==> config.mk <==
export PLATFORM = ihp-sg13g2
export DESIGN_NAME = core_en_sequencer
export DESIGN_NICKNAME = d
export VERILOG_FILES = /design/src/rtl/core_en_sequencer.sv
export SDC_FILE = /design/constraint.sdc
export NUM_CORES = 1
export LEC_CHECK = 0
export ABC_CLOCK_PERIOD_IN_PS = 1100
export BUFFER_PORTS_ARGS = -buffer_cell sg13g2_buf_2
export CAP_MARGIN = 20
export CORE_AREA = 20 20 83 86
export DETAILED_ROUTE_END_ITERATION = 8
export DIE_AREA = 0 0 103 106
export PLACE_DENSITY = 0.68
export SETUP_SLACK_MARGIN = 0.4
export SLEW_MARGIN = 20
export SYNTH_ARGS = -nofsm -noshare
export SYNTH_HDL_FRONTEND = slang
export SYNTH_SLANG_ARGS = --single-unit
==> constraint.sdc <==
create_clock -name clk_i -period 1.1 [get_ports clk_i]
set_input_delay 0.055 -clock clk_i [delete_from_list [all_inputs] [get_ports clk_i]]
set_output_delay 0.055 -clock clk_i [all_outputs]
set_load 0.02 [all_outputs]
==> src/rtl/core_en_sequencer.sv <==
`timescale 1ns / 1ps
// core_en_sequencer: walks core_en_o toward target_i one bit at a time,
// disables before enables, with a fixed settle gap after every change.
// kill_i forces every enable off and abandons any settle wait.
module core_en_sequencer #(
  parameter int unsigned NUM_CORES  = 4,
  parameter int unsigned GAP_CYCLES = 8,
  localparam int unsigned IDX_W = ($clog2(NUM_CORES) > 0) ? $clog2(NUM_CORES) : 1,
  localparam int unsigned CNT_W = $clog2(GAP_CYCLES + 1)
) (
  input  logic                 clk_i,
  input  logic                 reset_i,
  input  logic [NUM_CORES-1:0] target_i,
  input  logic                 hold_i,
  input  logic                 kill_i,
  output logic [NUM_CORES-1:0] core_en_o,
  output logic                 busy_o,
  output logic                 step_o,
  output logic [IDX_W-1:0]     step_idx_o,
  output logic                 step_on_o
);

  typedef enum logic [0:0] {StIdle, StWait} state_e;

  state_e               r_state;
  logic [CNT_W-1:0]     r_cnt;
  logic [NUM_CORES-1:0] r_core_en;
  logic                 r_step;
  logic [IDX_W-1:0]     r_step_idx;
  logic                 r_step_on;

  state_e               w_state_nxt;
  logic [CNT_W-1:0]     w_cnt_nxt;
  logic [NUM_CORES-1:0] w_core_en_nxt;
  logic                 w_step_nxt;
  logic [IDX_W-1:0]     w_step_idx_nxt;
  logic                 w_step_on_nxt;

  logic [NUM_CORES-1:0] w_dis;
  logic [NUM_CORES-1:0] w_ena;
  logic [IDX_W-1:0]     w_dis_idx;
  logic [IDX_W-1:0]     w_ena_idx;
  logic                 w_start;

  // Index of the lowest set bit; scanning downward lets the lowest hit win.
  function automatic logic [IDX_W-1:0] lowest_set(input logic [NUM_CORES-1:0] v);
    logic [IDX_W-1:0] idx;
    idx = '0;
    for (int i = int'(NUM_CORES) - 1; i >= 0; i--) begin
      if (v[i]) idx = IDX_W'(i);
    end
    return idx;
  endfunction

  // Pending work: cores to switch off and cores to switch on.
  always_comb begin
    w_dis     = r_core_en & ~target_i;
    w_ena     = ~r_core_en & target_i;
    w_dis_idx = lowest_set(w_dis);
    w_ena_idx = lowest_set(w_ena);
  end

  // Next-state logic: kill overrides everything, then IDLE stepping or WAIT countdown.
  always_comb begin
    w_state_nxt    = r_state;
    w_cnt_nxt      = r_cnt;
    w_core_en_nxt  = r_core_en;
    w_step_nxt     = 1'b0;
    w_step_idx_nxt = r_step_idx;
    w_step_on_nxt  = r_step_on;
    w_start        = 1'b0;

    if (kill_i) begin
      w_core_en_nxt = '0;
      w_cnt_nxt     = '0;
      w_state_nxt   = StIdle;
    end else begin
      unique case (r_state)
        StIdle: begin
          if (!hold_i) begin
            if (|w_dis) begin
              w_core_en_nxt[w_dis_idx] = 1'b0;
              w_step_idx_nxt           = w_dis_idx;
              w_step_on_nxt            = 1'b0;
              w_start                  = 1'b1;
            end else if (|w_ena) begin
              w_core_en_nxt[w_ena_idx] = 1'b1;
              w_step_idx_nxt           = w_ena_idx;
              w_step_on_nxt            = 1'b1;
              w_start                  = 1'b1;
            end
          end
          if (w_start) begin
            w_step_nxt  = 1'b1;
            w_cnt_nxt   = CNT_W'(GAP_CYCLES);
            w_state_nxt = StWait;
          end
        end
        StWait: begin
          // hold_i deliberately ignored here: the settle time keeps running.
          w_cnt_nxt = r_cnt - CNT_W'(1);
          if (r_cnt == CNT_W'(1)) w_state_nxt = StIdle;
        end
        default: w_state_nxt = StIdle;
      endcase
    end
  end

  // State register with asynchronous active-high reset.
  always_ff @(posedge clk_i or posedge reset_i) begin
    if (reset_i) begin
      r_state    <= StIdle;
      r_cnt      <= '0;
      r_core_en  <= '0;
      r_step     <= 1'b0;
      r_step_idx <= '0;
      r_step_on  <= 1'b0;
    end else begin
      r_state    <= w_state_nxt;
      r_cnt      <= w_cnt_nxt;
      r_core_en  <= w_core_en_nxt;
      r_step     <= w_step_nxt;
      r_step_idx <= w_step_idx_nxt;
      r_step_on  <= w_step_on_nxt;
    end
  end

  assign core_en_o  = r_core_en;
  assign busy_o     = (r_state == StWait);
  assign step_o     = r_step;
  assign step_idx_o = r_step_idx;
  assign step_on_o  = r_step_on;

endmodule

# Yosys cells after proc, flatten, opt, wreduce, memory -nomap -nowiden
# Cells that the tools add are included.
[totals]
input_bits = 8
ff_bits = 13
[op_classes]
n_mux = 35
bitwise = 10
order_cmp = 4
reduce_logical = 8
eq_ne = 4
addsub = 1
[op_table]
columns = ["cell", "n"]
rows = [
  ["4-bit 2-to-1 mux", 7],
  ["2-bit 2-to-1 mux", 10],
  ["1-bit 2-to-1 mux", 14],
  ["4-bit AND", 3],
  ["4-bit NOT", 3],
  ["4-bit case mux with 2 select lines", 1],
  ["4-bit OR reduction", 2],
  ["2-bit by 3-bit < comparator with 1-bit output, second input constant", 2],
  ["1-bit demux with 2-bit select", 2],
  ["4-bit by 1-bit equality test with 1-bit output, second input constant", 1],
  ["2-bit by 1-bit greater-or-equal comparator with 1-bit output, second input constant", 2],
  ["4-bit OR", 1],
  ["4-bit AND reduction", 1],
  ["4-bit by 1-bit subtractor with 4-bit output, second input constant", 1],
  ["3-bit by 2-bit inequality test with 1-bit output, second input constant", 1],
  ["1-bit NOT", 3],
  ["3-bit AND reduction", 1],
  ["3-bit nonzero test", 1],
  ["1-bit logical AND", 2],
  ["2-bit by 1-bit inequality test with 1-bit output, second input constant", 1],
  ["2-bit inequality test, second input constant", 1],
  ["1-bit case mux with 2 select lines", 1],
  ["2-bit nonzero test", 1],
]

# Longest topological paths before layout
[logic_depth]
depth_word = 16
ltp_mapped = 5

# Least setup slack after synthesis
# Ideal clock, no wire load.
[synth_path]
path_kind = "register to register"
from = "register r_core_en[2], in the netlist core_en_o[2]"
to = "register r_cnt[0]"
t_required_ps = 975
path_buffers = 0
setup_time_ps = 125
path_stages_with_launch = 6
arrival_time_ps = 941
setup_slack_ps = 34
synth_period_minus_slack_ps = 1066
cell_sequence = "dfrbpq_1 xnor2_1 nand4_1 a21o_1 o21ai_1 nor2b_1"
[synth_between]
elab_chain_cells = 9
[synth_rtl]
columns = ["element", "line_no", "text"]
rows = [
  ["start, declared", "27", "logic [NUM_CORES-1:0] r_core_en;"],
  ["start signal, assigned", "121", "r_core_en <= w_core_en_nxt;"],
  ["4-bit NOT", "58", "w_ena = ~r_core_en & target_i;"],
  ["4-bit AND", "58", ""],
  ["4-bit OR reduction", "86", "end else if (|w_ena) begin"],
  ["1-bit 2-to-1 mux", "86", ""],
  ["1-bit 2-to-1 mux (*)", "81", "if (|w_dis) begin"],
  ["1-bit 2-to-1 mux (*)", "80", "if (!hold_i) begin"],
  ["1-bit 2-to-1 mux (*)", "78", "unique case (r_state)"],
  ["1-bit 2-to-1 mux (*)", "73", "if (kill_i) begin"],
  ["3-bit by 2-bit inequality test with 1-bit output (no line) (*)", "-", ""],
  ["end signal, assigned", "120", "r_cnt <= w_cnt_nxt;"],
  ["end, declared", "26", "logic [CNT_W-1:0] r_cnt;"],
]
# Every way passes the cells marked *; elsewhere a longest branch is shown, timed or not. The select of a mux whose other input is x is not followed.
# A chain may end at the register's enable or synchronous reset.

# Final worst setup path
[layout_path]
from = "register r_core_en[3], in the netlist core_en_o[3]"
to = "register r_core_en[0], in the netlist core_en_o[0]"
[layout_between]
elab_chain_cells = 16
[layout_rtl]
columns = ["element", "line_no", "text"]
rows = [
  ["4-bit NOT", "58", ""],
  ["4-bit AND", "58", ""],
  ["2-bit 2-to-1 mux (4 in series)", "50", "if (v[i]) idx = IDX_W'(i);"],
  ["2-bit by 3-bit < comparator with 1-bit output (implied by the code) / 2-bit by 1-bit greater-or-equal comparator with 1-bit output (equally long branches)", "87", "w_core_en_nxt[w_ena_idx] = 1'b1;"],
  ["1-bit logical AND (implied by the code)", "87", ""],
  ["1-bit 2-to-1 mux (implied by the code)", "87", ""],
  ["1-bit demux with 2-bit select", "87", ""],
  ["4-bit OR (no line)", "-", ""],
  ["4-bit 2-to-1 mux", "86", ""],
  ["4-bit 2-to-1 mux", "81", ""],
  ["4-bit 2-to-1 mux", "80", ""],
  ["4-bit 2-to-1 mux", "78", ""],
  ["4-bit 2-to-1 mux", "73", ""],
]
# Several ways; a longest one is shown, not always the timed one. The select of a mux whose other input is x is not followed.

==> reports/results.tsv <==
stage	metric	value	unit
drt	antenna_left	0	
setup_path	crit_buf_inv	4	
run	cap_viol_max_count	0	
setup_path	crit_chain	xnor2_1 > nand4_1 > buf_2 > buf_2 > buf_2 > buf_1 > nand4_1 > a21oi_1	
final_layout	final_core_util	0.512	
global_route	antenna_found_initial	0	
setup_path	required	1.16	ns
sta	slew_headroom	0.928	
clocking	htreeDepth	1	
drt	drcViolationCount	0	
outcome	status	completed	
setup_path	worst_ep_arrival_time	1.15	ns
logic_synthesis	synth-compound-area-share	0.164	
final_layout	stdcell_area	1930	sq um
drt	dr.pass1.iters	4	
logic_synthesis	seq_area_frac_synth	0.445	
sta	drv_fanout	0	
logic_synthesis	synth_cell_types	25	
drt	wire_per_inst	23.9	microns
drt	via_count	841	
floorplanning	dieArea	10900	sq um
logic_synthesis	mappedNetlistArea	1430	sq um
setup_path	cp-end-kind	flip-flop	
hold_path	hp-class	in -> reg	
final_layout	drive_above_1_share	0.338	
power	p_int	0.000940	W
logic_synthesis	avgSynthCellArea	15.0	sq um
logic_synthesis	synth_fp_nets	103	
drt	metal2_length	1810	microns
sta	rsz0062_at_grt	yes	
drt	routed_wl	3320	microns
sta	max_freq	922	MHz
logic_synthesis	synth_seq_cells	13	
placement	numPortBuffers	16	
setup_path	cp-start-kind	flip-flop	
setup_path	rr_endpoint	core_en_o[0]$_DFFE_PP0P_	
hold_path	hold_end	r_cnt[1]$_DFFE_PP0P_	
power	p_per_area	636	nW/um^2
global_route	grt_usage	0.0439	
sta	post-route-period-util	0.986	
global_route	grt_pass1_vias	832	
hold_path	holdPathStages	2	
placement	place_area	1600	sq um
clocking	cts_root_buffer	buf_2	
clocking	cts_tree	done	
floorplanning	die_w	103	microns
logic_synthesis	synth_warnings	1	
clocking	clock-sinks	13	
setup_path	critical_path.max_stage_delay	0.22	ns
sta	whs	0.0547	ns
final_layout	fin_nets	148	
clocking	cts_buffer_depth	2	
logic_synthesis	syn-instance-count	95	
logic_synthesis	synth_comb_area_leader	simple AND/OR/NAND/NOR gates	
clocking	cts_made_buffers	3	
clocking	clk_pin_slew	0.07	ns
power	vdd_drop_max	0.00283	V
power	p_leak	129	nW
logic_synthesis	synth_xor_area_frac	0.0406	
global_route	overflow	0	
power	p_switching	0.000287	W
floorplanning	core	3770	sq um
setup_path	cpMostUsedCell	buf_2	
logic_synthesis	synth_top_area_share	0.445	
placement	post-place-ws	0.0730	ns
sta	drv_slew	0	
setup_path	path_depth	8	
final_layout	syn2layout_area_growth	35.0	%
floorplanning	taps	0	
placement	gp_congestion	0.469	
setup_path	crit_family	buffers and inverters	
final_layout	fin_cells	139	
power	switching_share	0.234	
sta	hold_viol_final	0	
sta	layout_min_cycle_time	1.08	ns
drt	wl_metal4	253	microns
floorplanning	initial_core_util	0.379	
logic_synthesis	ys_top_cells_by_area	dfrbpq_1 45%, a21oi_1 7.6%, nor2b_1 4.4%, xnor2_1 4.1%, mux2_1 3.8%	
drt	route.metal3.wl	1260	microns
sta	finalWorstSetupSlack	0.0158	ns
power	seqPwrFrac	0.614	
setup_path	crit_slowest_cell	dfrbpq_2	
clocking	clock_latency	0.17	ns
floorplanning	die_h	106	microns
sta	setup_viol	0	
floorplanning	rows	16	
logic_synthesis	synth_mux_area_frac	0.0381	
setup_path	crit_type	reg -> reg	
setup_path	r2r-start	core_en_o[3]$_DFFE_PP0P_	
power	clockPowerShare	0.122	
setup_path	cp_max_fo	4	
floorplanning	ios	17	
drt	vias_per_cell	6.05	
placement	dp_cells	113	
logic_synthesis	synthSimpleGateAreaFrac	0.270	
placement	dp_hpwl	2180	microns
hold_path	worstHoldStart	kill_i	
sta	worst_pin_slew	0.181	ns
setup_path	worst-r2r-setup-slack	0.02	ns
logic_synthesis	yosysTopAreaCell	dfrbpq_1	
sta	fin_skew	0.00677	ns
power	p_comb_frac	0.264	
final_layout	diodes	0	
global_route	grt_max_degree	9	
global_route	grt_pass1_wl	5160	microns
drt	first_iter_violations	105	
setup_path	reg2reg_depth	8	
## cells in the final DEF (no fill, tap or decap), drive strengths merged, types with 3 or more instances in the layout
master	count
nand2	4
nor3	6
a221oi	3
nand2b	6
o21ai	5
dfrbpq	13
mux2	3
inv	9
nor2b	7
nor2	7
xnor2	4
a21oi	12
buf	45
or2	3
## synthesized netlist by cell type
library cell / number
buf_1: 1
buf_2: 1
a21oi_1: 12
or3_1: 1
nand3_1: 1
nor2_1: 6
a21o_1: 2
nor3_1: 6
a22oi_1: 1
nand2_1: 3
nand2b_1: 6
a221oi_1: 3
mux2_1: 3
or2_1: 3
nand2_2: 1
xnor2_1: 4
and2_1: 1
nand4_1: 2
nor2_2: 1
dfrbpq_1: 13
nor4_1: 2
and3_1: 2
nor2b_1: 7
o21ai_1: 5
inv_1: 8
## sequential cells by signal, indices dropped and copies added, names as in the netlist
register / count
busy_o: 1
core_en_o: 4
r_cnt: 4
step_idx_o: 2
step_o: 1
step_on_o: 1
## power groups by stage
stage	clock network, W	logic, W	registers [W]
final	0.000150	0.000324	0.000753
after global routing	0.000166	0.000355	0.000758
after CTS	0.000156	0.000273	0.000750
after detailed placement	0	0.000246	0.000768
after global placement	0	0.000243	0.000765
after floorplan	0	0.000136	0.000786
## per-stage QoR
stage                     TNS (ns)  total power (W)
final                            0          0.00123
after global routing        -0.287          0.00128
after CTS                        0          0.00118
after detailed placement         0          0.00101
after global placement           0          0.00101
after floorplan                  0         0.000922
## kinds of logic after synthesis
logic type             after synthesis
AND/OR/NAND/NOR                     42
flip-flops                          13
XOR/XNOR                             4
buffers and inverters               10
multiplexers                         3
AO/OA/AOI/OAI                       23
## routing by layer
layer / share of wire / up-vias / track usage
Metal1: - / 429 / -
Metal2: 0.54 / 378 / 0.125
Metal3: 0.38 / 34 / 0.0606
Metal4: 0.076 / 0 / 0
Metal5: 0 / - / 0
## repair_timing
| item | in CTS | in global routing |
|---|---|---|
| pin swaps | 5 | 2 |
| setup buffers | 18 | 4 |
| resized for setup | 1 | 25 |
| hold buffers | 0 | 0 |
| setup endpoints to repair | 14 | 18 |
## how the worst max path moves through the flow
stage / start / to / slack [ns]
6_report: core_en_o[3]$_DFFE_PP0P_ / core_en_o[0]$_DFFE_PP0P_ / 0.02
4_1_cts: core_en_o[3]$_DFFE_PP0P_ / r_cnt[0]$_DFFE_PP0P_ / 0.09
2_1_floorplan: core_en_o[0]$_DFFE_PP0P_ / r_cnt[0]$_DFFE_PP0P_ / 0.11
3_3_place_gp: core_en_o[0]$_DFFE_PP0P_ / r_cnt[0]$_DFFE_PP0P_ / 0.07
3_5_place_dp: core_en_o[2]$_DFFE_PP0P_ / r_cnt[0]$_DFFE_PP0P_ / 0.07
5_1_grt: core_en_o[3]$_DFFE_PP0P_ / core_en_o[0]$_DFFE_PP0P_ / -0.06
## worst reg2reg max path, stage delays in order, from the launching register on
cell      delay (ns)
dfrbpq_2        0.22
xnor2_1         0.10
nand4_1         0.20
buf_2           0.13
buf_2           0.08
buf_2           0.07
buf_1           0.06
nand4_1         0.04
a21oi_1         0.06
## final cells by class
type / count / area (sq um)
clock inverters: 1 / 5.44
repair buffers: 42 / 430
inverters: 8 / 43.5
multi-input cells: 72 / 778
clock buffers: 3 / 27.2
flip-flops and latches: 13 / 646
fillers: 216 / 1840
(Power assumes the default switching activity.)
